==> src/rtl/div_seq.sv <==
// div_seq: sequential restoring divider, one quotient bit per clock, MSB first.
//
// Ports:
//   clk, rst_n         rising-edge clock, asynchronous active-low reset
//   start              begin a division (sampled only in IDLE)
//   dividend, divisor  unsigned N-bit operands, captured on the accepting edge
//   quotient           result of the last completed operation
//   remainder          result of the last completed operation
//   busy               high while in RUN or DONE
//   done               one-cycle completion pulse (DONE state)
//   div_by_zero        last completed operation had divisor == 0
//
// A nonzero divisor takes N RUN cycles plus one DONE cycle.
// A zero divisor goes straight to DONE with quotient = all ones and
// remainder = dividend.
module div_seq #(
  parameter int N = 4
) (
  input  logic         clk,
  input  logic         rst_n,
  input  logic         start,
  input  logic [N-1:0] dividend,
  input  logic [N-1:0] divisor,
  output logic [N-1:0] quotient,
  output logic [N-1:0] remainder,
  output logic         busy,
  output logic         done,
  output logic         div_by_zero
);

  localparam int CW = $clog2(N + 1);

  typedef enum logic [1:0] {IDLE, RUN, DONE} state_t;

  state_t        state, state_nxt;
  logic [N-1:0]  dvd;    // shifts out dividend bits at the top, takes quotient bits in at the bottom
  logic [N-1:0]  dvs;
  logic [N:0]    prem;   // partial remainder, one bit wider so 2^N-1 / 2^N-1 cannot overflow
  logic [CW-1:0] cnt;
  logic [N:0]    trial;
  logic [N:0]    diff;
  logic [N:0]    step_rem;
  logic          qbit;
  logic          last;

  // One restoring step
  always_comb begin
    trial    = (prem << 1) | (N+1)'(dvd[N-1]);
    diff     = trial - {1'b0, dvs};
    qbit     = (trial >= {1'b0, dvs});
    step_rem = qbit ? diff : trial;
    last     = (cnt == CW'(1));
  end

  always_ff @(posedge clk or negedge rst_n) begin
    if (!rst_n) state <= IDLE;
    else        state <= state_nxt;
  end

  always_comb begin
    state_nxt = state;
    busy      = 1'b0;
    done      = 1'b0;
    case (state)
      IDLE: if (start) state_nxt = (divisor == '0) ? DONE : RUN;
      RUN: begin
        busy = 1'b1;
        if (last) state_nxt = DONE;
      end
      DONE: begin
        busy      = 1'b1;
        done      = 1'b1;
        state_nxt = IDLE;
      end
      default: state_nxt = IDLE;
    endcase
  end

  always_ff @(posedge clk or negedge rst_n) begin
    if (!rst_n) begin
      dvd         <= '0;
      dvs         <= '0;
      prem        <= '0;
      cnt         <= '0;
      quotient    <= '0;
      remainder   <= '0;
      div_by_zero <= 1'b0;
    end else begin
      case (state)
        IDLE: if (start) begin
          if (divisor == '0) begin
            quotient    <= '1;
            remainder   <= dividend;
            div_by_zero <= 1'b1;
          end else begin
            dvd  <= dividend;
            dvs  <= divisor;
            prem <= '0;
            cnt  <= CW'(N);
          end
        end
        RUN: begin
          dvd  <= {dvd[N-2:0], qbit};
          prem <= step_rem;
          cnt  <= cnt - CW'(1);
          // Results are published only on the final step, so outputs never show partial values
          if (last) begin
            quotient    <= {dvd[N-2:0], qbit};
            remainder   <= step_rem[N-1:0];
            div_by_zero <= 1'b0;
          end
        end
        default: ;
      endcase
    end
  end

endmodule

==> config.mk <==
export PLATFORM = asap7
export DESIGN_NAME = div_seq
export DESIGN_NICKNAME = d
export VERILOG_FILES = /design/src/rtl/div_seq.sv
export SDC_FILE = /design/constraint.sdc
export NUM_CORES = 1
export LEC_CHECK = 0
export BUFFER_PORTS_ARGS = -buffer_cell BUFx2_ASAP7_75t_R
export CORE_MARGIN = 2
export CORE_UTILIZATION = 61
export CORNER = TC
export DETAILED_ROUTE_END_ITERATION = 6
export HOLD_SLACK_MARGIN = 10.0
export PLACE_DENSITY = 0.83
export SYNTH_ARGS = -nofsm -noshare
export SYNTH_HDL_FRONTEND = slang
export SYNTH_SLANG_ARGS = --single-unit
==> constraint.sdc <==
# times in ps, capacitances in fF
create_clock -name clk -period 430 [get_ports clk]
set_input_delay 0 -clock clk [delete_from_list [all_inputs] [get_ports clk]]
set_output_delay 0 -clock clk [all_outputs]
set_load 1 [all_outputs]
After elaboration in Yosys (flattened, before gate mapping)
Cells that the tools add are included.
- register bits after elaboration: 26
- output and inout bits: 11
- logic and storage cells: 56
- equality and inequality tests: 7
- muxes and demuxes: 28
- $lt $le $gt $ge: 1
- bitwise logic cells: 2
- $add $sub $neg: 2
- reductions and logical operators: 8
- operators by type and width (kind ; count):
    $mux W4 ; 11
    $pmux W4 S2 ; 4
    $ne A2 B2 Y1 const B ; 4
    $mux W2 ; 3
    $mux W3 ; 2
    $pmux W3 S2 ; 1
    $reduce_and A3 Y1 ; 2
    $ge A5 B4 Y1 ; 1
    $mux W1 ; 5
    $or A5 B1 Y5 ; 1
    $logic_not A4 Y1 ; 1
    $pmux W2 S2 ; 1
    $reduce_and A4 Y1 ; 1
    $sub A4 B4 Y4 ; 1
    $eq A3 B1 Y1 const B ; 1
    $sub A3 B1 Y3 const B ; 1
    $eq A2 B1 Y1 const B ; 1
    $eq A2 B2 Y1 const B ; 1
    $logic_not A2 Y1 ; 1
    $pmux W1 S2 ; 1
    $reduce_and A2 Y1 ; 1
    $reduce_bool A2 Y1 ; 1
    $reduce_or A2 Y1 ; 1
    $not A1 Y1 ; 1

Depth between registers and ports, before layout
Gate-level depths: netlist of the first run.
- depth after elaboration: 5
- depth in mapped cells: 8
- mapped depth without buffers: 8

Worst setup path before layout of the first run
OpenSTA, ideal clock, no wires.
- path type: reg-to-reg
- from: reg dvs[0]
- to: reg remainder[2]
- cell stages (with the launch flop): 9
- path slack: 156.0 ps
- arrival time: 265.6 ps
- library setup time: 8.4 ps
- path through: DFFASRHQNx1 INVx1 NAND2x1 FAx1 XOR2x2 XNOR2x2 AND2x2 AO221x1 OA21x2
- word-level cells in the longest chain between the ends: 4
- elaborated cells between the ends (all ways): 5
- classes of those cells: 1 x add/sub; 1 x order compare; 3 x mux
- RTL lines (item ; line ; text):
    start: declaration ; 37 ; logic [N-1:0] dvs;
    start signal: assignment ; 97 ; dvs <= divisor;
    $sub A4 B4 Y4 / $ge A5 B4 Y1 (equally long branches) ; 49, 50 ;
    $mux W4 (*) ; 51 ; step_rem = qbit ? diff : trial;
    $mux W4 (*) ; 107 ; if (last) begin
    $pmux W4 S2 (*) ; 89 ; case (state)
    end signal: assignment ; 93 ; remainder <= dividend;
    end signal: assignment ; 109 ; remainder <= step_rem[N-1:0];
    end: declaration ; 25 ; output logic [N-1:0] remainder,
Every way passes the cells marked *; elsewhere a longest branch is shown, timed or not. The select of a mux whose other input is x is not followed.
A chain may end at the register's enable or synchronous reset.

Worst setup path in the final report of the first run
Same ends and word-level chain as after synthesis.

==> results.sh, run 1 <==
export IMPL_status="finished clean"
export IMPL_p_per_area_nw_per_um2=16500
export IMPL_grt_pass1_wl_um=668
export IMPL_p_switching_uw=174
export IMPL_portBuffers=21
export IMPL_nNetsFinal=225
export IMPL_synth_area_top_cells="DFFASRHQNx1, AO21x1, INVx1"
export IMPL_hold_buffers=24
export IMPL_swShare=0.405
export IMPL_rsz0062_at_grt="false"
export IMPL_syn_instance_count=144
export IMPL_clock_path_buffers=2
export IMPL_cts_buffers_inserted=3
export IMPL_final_hold_violation_count=0
export IMPL_rows=21
export IMPL_crit_family="flip-flops"
export IMPL_dieArea_um2=96.6
export IMPL_tightest_slew_ps=113
export IMPL_dpl_worst_slack_ps=145
export IMPL_clock_sinks=26
export IMPL_m4_length_um=51
export IMPL_yosys_area_top_type="DFFASRHQNx1"
export IMPL_core_um2=32.8
export IMPL_drt_iter0_drc=62
export IMPL_power_sequential_fraction=0.364
export IMPL_relSlewSlack=0.648
export IMPL_gr_total_overflow=0
export IMPL_clock_latency_ps=52
export IMPL_cp_start_kind="flip-flop"
export IMPL_cp_num_buf_inv=1
export IMPL_syn_to_final_growth_pct=26.0
export IMPL_grt_max_degree=27
export IMPL_ios=22
export IMPL_setup_viol=0
export IMPL_fin_crit_sh=0.680
export IMPL_slew_viol_final=0
export IMPL_synth_ff_type="DFFASRHQNx1"
export IMPL_setup_tns_final_ps=0
export IMPL_post_route_cell_area_um2=26.1
export IMPL_firstDrtPassIters=2
export IMPL_drv_cap=0
export IMPL_hold_path_class="input port to flip-flop"
export IMPL_max_freq_mhz=3420
export IMPL_die_h_um=9.83
export IMPL_h_tree_depth=1
export IMPL_power_frac_clock=0.085
export IMPL_avgSynthCellArea_um2=0.144
export IMPL_path_cells="INVx1 -> NAND2x1 -> FAx1 -> XOR2x2 -> XNOR2x2 -> AND2x2 -> AO221x1 -> OA21x2"
export IMPL_arrival_ps=341
export IMPL_gp_congestion=0.529
export IMPL_yosysMostFrequentCell="DFFASRHQNx1"
export IMPL_required_ps=479
export IMPL_cts_tree="built"
export IMPL_synthTopCellsByCount="DFFASRHQNx1, INVx1, AO21x1, NOR2x1, NAND2x1"
export IMPL_utilization=0.798
export IMPL_vias=1544
export IMPL_clkTransAtPathRegs_ps=45
export IMPL_dp_hpwl_um=297
export IMPL_start_util=0.633
export IMPL_place_area_um2=24.0
export IMPL_wl_m3_um=200
export IMPL_ctsResizeCount=0
export IMPL_viasPerCell=6.08
export IMPL_wl_m2_um=138
export IMPL_period_needed_ps=292
export IMPL_p_int_uw=256
export IMPL_wire_per_inst_um=1.59
export IMPL_drive_gt1_frac=0.335
export IMPL_root_buffer="BUFx2"
export IMPL_combPwrFrac=0.552
export IMPL_ir_worst_vdd_uv=11300
export IMPL_leakage_uw=0.0162
export IMPL_wirelength_um=403
export IMPL_yosysSeqAreaShare=0.475
export IMPL_async_reset_ff_frac=1.00
export IMPL_ys_warn_count=1
export IMPL_ant_nets=0
export IMPL_grt_total_usage=0.0514
export IMPL_cp_slowest_cell="DFFASRHQNx1"
export IMPL_diodes=0
export IMPL_grt_pass1_vias=1478
export IMPL_die_w_um=9.83
export IMPL_drc_errors=0
export IMPL_syn_cell_area_um2=20.7
export IMPL_path_class="flip-flop to flip-flop"
export IMPL_ys_seq_elements=26
export IMPL_max_stage_delay_ps=79
export IMPL_synth_top_cell_area_share=0.475
export IMPL_crit_fanout=4
export IMPL_clock_skew_ps=6.40
export IMPL_setup_slack_ps=138
export IMPL_yosys_cell_types_count=32
export IMPL_worstSetupEndpointType="flip-flop"
export IMPL_postCtsSetupBuffers=0
## power by group through the flow
| stage | clock (µW) | sequential, µW | combinational, µW |
|---|---|---|---|
| detailed placement | 0 | 159 | 227 |
| global placement | 0 | 158 | 223 |
| global route | 39.2 | 159 | 249 |
| CTS | 36.6 | 156 | 238 |
| floorplan | 0 | 154 | 200 |
| finish | 36.4 | 156 | 237 |
## registers in the layout (all words and copies together) (netlist names)
name	flops
prem	4
dvd	4
quotient	4
cnt	3
div_by_zero	1
dvs	4
state	2
remainder	4
## final cells by class
type / count / area [µm²]
Clock buffer: 4 / 0.394
Tie cell: 26 / 1.14
Inverter: 25 / 1.11
Timing Repair Buffer: 45 / 3.28
Sequential cell: 26 / 9.86
Fill cell: 160 / 6.62
Tap cell: 42 / 1.22
Multi-Input combinational cell: 86 / 9.14
## worst register-to-register path, delay by kind of cell (launching register included)
kind | cells | stage delay, ps
simple gates | 2 | 38
buf+inv | 1 | 20
fa+ha+maj | 1 | 25
compound gates | 2 | 53
flops | 1 | 79
xor+xnor | 2 | 74
## worst paths after layout
path                                     startpoint                        to  slack (ps)  cells after the start
hold reg to reg            remainder[3]$_DFFE_PN0P_  remainder[3]$_DFFE_PN0P_          55                      1
min in group asynchronous                     rst_n       prem[3]$_DFFE_PN0P_          20                      5
max in group asynchronous                     rst_n        cnt[2]$_DFFE_PN0P_         378                      5
hold / removal                           divisor[1]        dvs[1]$_DFFE_PN0P_          12                      5
setup reg to reg                 dvs[0]$_DFFE_PN0P_  remainder[2]$_DFFE_PN0P_         138                      8
setup / recovery                 dvs[0]$_DFFE_PN0P_  remainder[2]$_DFFE_PN0P_         138                      8
## layout by cell type (no fill, tap or decap), drive strengths merged, types with 4 or more instances in the layout
master     instances
NOR2               9
AOI21              7
DFFASRHQN         26
OA211              4
OR2                5
AO21              17
BUF               49
NAND2              8
AOI22              5
TIEHI             26
INV               25
AND2               5
## cells by family (layout without fill, tap and decap cells)
family / Yosys count / after routing / share of synthesized area
AOI/OAI and AO/OA: 44 / 44 / 0.240
and+or+nand+nor: 38 / 38 / 0.167
buffers and inverters: 31 / 74 / 0.0822
DFF: 26 / 26 / 0.475
xor gates and xnor gates: 3 / 3 / 0.0239
adders and majority gates: 1 / 1 / 0.00984
other: 1 / 26 / 0.00211
## stage by stage
step                total power, µW  instances  hold slack, ps
floorplan                       354        169           -21.2
global placement                382        226            21.5
detailed placement              386        226            22.3
CTS                             431        254            12.1
global route                    447        254            11.5
finish                          430        254            11.8
## layer usage
layer  vias to the layer above  share of wire  GRT usage
M7                           -              0          0
M5                           0          0.030     0.0164
M6                           0              0          0
M3                         120           0.50      0.102
M2                         822           0.34      0.112
M4                          11           0.13     0.0202
M1                         591              -          -
No activity file was read; power rests on OpenSTA's default activity.
==> inputs of run 2 (changes only) <==
Settings changed: CORE_UTILIZATION 61 to 51, PLACE_DENSITY 0.83 to 0.74.
Clock period 430 ps to 265 ps, I/O delays scaled along.
==> run 2 against run 1 <==
  * Via count is 5.2% higher
  * Total power up 73%
  * Highest routed layer unchanged
  * Setup slack got worse by 140 ps
  * Clock-buffer cell count shrank 1
  * Final area increased by 6.5%
  * Fmax grew 11%
  * First-iteration DRC count decreased by 19%
  * Critical path depth unchanged
  * Final cell count rose by 8.7%
  * Critical endpoint unchanged
==> results.sh, run 2 (synthesis gave the netlist of run 1 again) <==
export IMPL_status="finished clean"
export IMPL_worstSetupEndpointType="flip-flop"
export IMPL_hold_path_class="input port to flip-flop"
export IMPL_ios=22
export IMPL_nNetsFinal=243
export IMPL_tightest_slew_ps=113
export IMPL_fill_cells=201
export IMPL_start_util=0.529
export IMPL_grt_total_usage=0.0510
export IMPL_clock_latency_ps=52
export IMPL_diodes=0
export IMPL_cp_num_buf_inv=1
export IMPL_fin_crit_sh=0.996
export IMPL_multi_input_area_um2=9.29
export IMPL_grt_max_degree=27
export IMPL_wirelength_um=432
export IMPL_grt_pass1_vias=1575
export IMPL_leakage_uw=0.0183
export IMPL_crit_fanout=2
export IMPL_syn_to_final_growth_pct=34.2
export IMPL_vias=1625
export IMPL_regArea_um2=9.86
export IMPL_final_common_cell="BUFx2"
export IMPL_cts_tree="built"
export IMPL_crit_family="XOR/XNOR gates"
export IMPL_mostFrequentLayoutCells="BUFx2, DFFASRHQNx1, TIEHIx1"
export IMPL_core_um2=39.2
export IMPL_clock_sinks=26
export IMPL_die_w_um=10.4
export IMPL_clock_path_buffers=2
export IMPL_max_stage_delay_ps=67
export IMPL_drv_cap=0
export IMPL_ir_worst_vdd_uv=7590
export IMPL_r2r_start="dvs[0]$_DFFE_PN0P_"
export IMPL_die_h_um=10.4
export IMPL_viasPerCell=5.89
export IMPL_max_freq_mhz=3790
export IMPL_gr_total_overflow=0
export IMPL_clkTransAtPathRegs_ps=44
export IMPL_dp_hpwl_um=333
export IMPL_cp_start_kind="flip-flop"
export IMPL_firstDrtPassIters=2
export IMPL_slew_viol_final=0
export IMPL_wl_m2_um=158
export IMPL_rsz0062_at_grt="true"
export IMPL_wl_m3_um=219
export IMPL_ant_nets=0
export IMPL_final_hold_violation_count=0
export IMPL_gp_congestion=0.511
export IMPL_cp_slowest_cell="DFFASRHQNx1"
export IMPL_path_cells="INVx1 -> NAND2x1 -> FAx1 -> XOR2x2 -> XNOR2x2 -> AND2x2 -> AO221x1 -> OA21x2"
export IMPL_setup_tns_final_ps=0
export IMPL_arrival_ps=317
export IMPL_drc_errors=0
export IMPL_root_buffer="BUFx2"
export IMPL_cts_buffers_inserted=3
export IMPL_portBuffers=21
export IMPL_setup_viol=0
export IMPL_grt_pass1_wl_um=731
export IMPL_wire_per_inst_um=1.57
export IMPL_dpl_worst_slack_ps=0.0495
export IMPL_clock_skew_ps=5.66
export IMPL_setup_slack_ps=1.14
export IMPL_path_class="flip-flop to flip-flop"
export IMPL_period_needed_ps=264
export IMPL_hp_start="divisor[3]"
export IMPL_rows=23
export IMPL_p_per_area_nw_per_um2=26700
export IMPL_drive_gt1_frac=0.400
export IMPL_h_tree_depth=1
export IMPL_critPathLaunch="dvs[0]$_DFFE_PN0P_"
export IMPL_required_ps=319
export IMPL_drt_iter0_drc=50
export IMPL_dieArea_um2=108
export IMPL_relSlewSlack=0.646
export IMPL_m4_length_um=42
[run 2: where the power goes]
group	internal, µW	switching (µW)	leakage, µW
sequential	197	44.5	0.00464
clock	13.4	36.3	0.000281
combinational	234	219	0.0134
total	445	299	0.0183
[run 2: area by class of cell]
| type | count | area share |
|---|---|---|
| flip-flops and latches | 26 | 0.354 |
| multi-input cells | 86 | 0.334 |
| repair buffers | 63 | 0.173 |
| well taps | 46 | 0.0482 |
| tie cells | 26 | 0.0409 |
| inverters | 25 | 0.0398 |
| clock buffers | 3 | 0.00786 |
| clock inverters | 1 | 0.00262 |
[run 2: worst min-delay path, cell delays in order]
cell,delay [ps]
BUFx2,15
BUFx2,18
BUFx2,18
AO21x1,19
BUFx2,17
[run 2: final timing paths]
| kind | end | slack (ps) | cells after the start |
|---|---|---|---|
| min in group asynchronous | remainder[2]$_DFFE_PN0P_ | 17 | 5 |
| max | remainder[2]$_DFFE_PN0P_ | 1 | 8 |
| max reg2reg | remainder[2]$_DFFE_PN0P_ | 1 | 8 |
| max in group asynchronous | dvs[3]$_DFFE_PN0P_ | 213 | 5 |
| min reg2reg | remainder[3]$_DFFE_PN0P_ | 55 | 1 |
| min | dvs[3]$_DFFE_PN0P_ | 13 | 5 |
[run 2: metrics by stage]
stage	utilization	instances	hold slack, ps	cell area (µm²)	power, µW
after CTS	0.703	274	11.0	27.6	739
after global routing	0.709	276	10.9	27.8	778
after floorplan	-	169	-21.2	21.8	574
after detailed placement	0.648	245	22.3	25.4	672
after global placement	0.648	245	21.6	25.4	664
final	0.709	276	13.4	27.8	744
[run 2: metal layers]
layer	part of all wire	track usage
M7	0	0
M3	0.51	0.105
M2	0.37	0.111
M5	0.028	0.0144
M4	0.097	0.0166
M6	0	0
[run 2: timing repair]
item                                   in CTS  in global routing
setup endpoints to repair                   2                  8
setup buffers                               0                  0
gates resized for setup                     1                  3
hold buffers                               25                  2
pin swaps                                   0                  1
endpoints found under the hold margin      38                  2
==> inputs of run 3 (changes only) <==
Settings changed: CTS_CLUSTER_SIZE from default to 20, MAX_ROUTING_LAYER from default to M5.
==> run 3 against run 2 <==
  * The run now ends with negative setup slack unresolved
  * Die area is the same
  * Sequential share of layout area rose by 0.17 points
  * Fmax shrank 1.6%
  * Clock power hardly changed
  * Global-route usage is 1.3 points higher
  * Wire length is 4.4% lower
  * Critical path type unchanged
  * Critical endpoint unchanged
==> results.sh, run 3 (synthesis gave the netlist of run 1 again) <==
export IMPL_regToRegEndpoint="remainder[2]$_DFFE_PN0P_"
export IMPL_syn_to_final_growth_pct=33.5
export IMPL_ios=22
export IMPL_rsz0062_at_grt="true"
export IMPL_h_tree_depth=1
export IMPL_final_common_cell="BUFx2"
export IMPL_dieArea_um2=108
export IMPL_ir_worst_vdd_uv=7970
export IMPL_slew_viol_final=0
export IMPL_tightest_slew_ps=111
export IMPL_clock_latency_ps=52
export IMPL_path_class="flip-flop to flip-flop"
export IMPL_place_area_um2=25.4
export IMPL_root_buffer="BUFx2"
export IMPL_relSlewSlack=0.654
export IMPL_period_needed_ps=268
export IMPL_cts_tree="built"
export IMPL_hold_path_depth=5
export IMPL_grt_max_degree=27
export IMPL_post_route_cell_area_um2=27.7
export IMPL_r2r_start="dvs[0]$_DFFE_PN0P_"
export IMPL_drc_errors=0
export IMPL_required_ps=318
export IMPL_mostFrequentLayoutCells="BUFx2, DFFASRHQNx1, TIEHIx1"
export IMPL_diodes=0
export IMPL_leakage_uw=0.0182
export IMPL_setup_slack_ps=-3.02
export IMPL_ant_nets=0
export IMPL_final_hold_violation_count=0
export IMPL_max_freq_mhz=3730
export IMPL_hold_path_class="input port to flip-flop"
export IMPL_r2r_slack_ps=-3
export IMPL_grt_pass1_wl_um=699
export IMPL_gp_congestion=0.570
export IMPL_fin_crit_sh=1.01
export IMPL_crit_fanout=2
export IMPL_status="finished with violations"
export IMPL_clock_path_buffers=2
export IMPL_wirelength_um=413
export IMPL_start_util=0.529
export IMPL_viasPerCell=5.80
export IMPL_clock_skew_ps=5.32
export IMPL_gr_total_overflow=0
export IMPL_worstSetupEndpointType="flip-flop"
export IMPL_min_to="dvs[1]$_DFFE_PN0P_"
export IMPL_cts_buffers_inserted=3
export IMPL_hp_start="divisor[1]"
export IMPL_drt_iter0_drc=19
export IMPL_whs_ps=11.6
export IMPL_drive_gt1_frac=0.393
export IMPL_core_um2=39.2
export IMPL_arrival_ps=321
export IMPL_dp_hpwl_um=327
export IMPL_rows=23
export IMPL_setup_tns_final_ps=-3.02
export IMPL_die_w_um=10.4
export IMPL_cp_start_kind="flip-flop"
export IMPL_clock_sinks=26
export IMPL_grt_pass1_vias=1527
export IMPL_r2r_cells=8
export IMPL_nNetsFinal=242
export IMPL_drv_cap=0
export IMPL_clkTransAtPathRegs_ps=45
export IMPL_grt_total_usage=0.0640
export IMPL_fill_cells=215
export IMPL_portBuffers=21
export IMPL_setup_viol=1
export IMPL_violations="negative setup slack"
export IMPL_firstDrtPassIters=2
export IMPL_postCtsSetupBuffers=0
export IMPL_vias=1594
export IMPL_p_per_area_nw_per_um2=26600
export IMPL_wire_per_inst_um=1.50
export IMPL_die_h_um=10.4
## run 3: where the power goes
part / leakage (µW) / switching, µW / internal [µW]
Sequential: 0.00464 / 44.1 / 197
Combinational: 0.0132 / 213 / 233
Clock: 0.000281 / 36.5 / 13.5
Total: 0.0182 / 294 / 443
## run 3: final cells by class
| cell class | instances | area, µm² | share of cell area |
|---|---|---|---|
| clock inverters | 1 | 0.0729 | 0.00263 |
| inverters | 25 | 1.11 | 0.0400 |
| repair buffers | 62 | 4.74 | 0.171 |
| multi-input cells | 86 | 9.23 | 0.333 |
| clock buffers | 3 | 0.219 | 0.00789 |
| well taps | 46 | 1.34 | 0.0484 |
| flip-flops and latches | 26 | 9.86 | 0.356 |
| tie cells | 26 | 1.14 | 0.0411 |
## run 3: per-stage QoR
stage / util / std cells / power (µW) / setup slack (ps)
6_report: 0.706 / 275 / 737 / -3.02
5_1_grt: 0.706 / 275 / 770 / -9.44
4_1_cts: 0.702 / 274 / 735 / -3.58
3_5_place_dp: 0.648 / 245 / 671 / -0.280
3_3_place_gp: 0.648 / 245 / 664 / 5.77
2_1_floorplan: - / 169 / 574 / -9.01
## run 3: repair_timing
| item | CTS | global route |
|---|---|---|
| resized for setup | 0 | 3 |
| cloned | 0 | 0 |
| hold endpoints to repair | 38 | 1 |
| pin swaps | 0 | 0 |
| hold buffers | 25 | 1 |
| setup endpoints to repair | 1 | 9 |
## run 3: worst max-delay path by stage
stage | from | endpoint | cells after the start
global route | dvs[0]$_DFFE_PN0P_ | remainder[2]$_DFFE_PN0P_ | 8
global placement | dvs[0]$_DFFE_PN0P_ | remainder[2]$_DFFE_PN0P_ | 8
detailed placement | dvs[0]$_DFFE_PN0P_ | remainder[2]$_DFFE_PN0P_ | 8
CTS | dvs[0]$_DFFE_PN0P_ | remainder[2]$_DFFE_PN0P_ | 8
finish | dvs[0]$_DFFE_PN0P_ | remainder[2]$_DFFE_PN0P_ | 8
floorplan | dvs[0]$_DFFE_PN0P_ | remainder[2]$_DFFE_PN0P_ | 8
## run 3: critical path, stage by stage, from the launching register on
cell and delay [ps]:
DFFASRHQNx1 68, INVx1 15, NAND2x1 16, FAx1 24, XOR2x2 40, XNOR2x2 34
AND2x2 20, AO221x1 28, OA21x2 24
## run 3: per-layer routing
| layer | routed length (µm) | share of wire | global-route usage |
|---|---|---|---|
| M2 | 157 | 0.38 | 0.109 |
| M3 | 205 | 0.50 | 0.0972 |
| M4 | 40 | 0.097 | 0.0170 |
| M5 | 8 | 0.019 | 0.0160 |
| M6 | 0 | 0 | - |
| M7 | 0 | 0 | - |
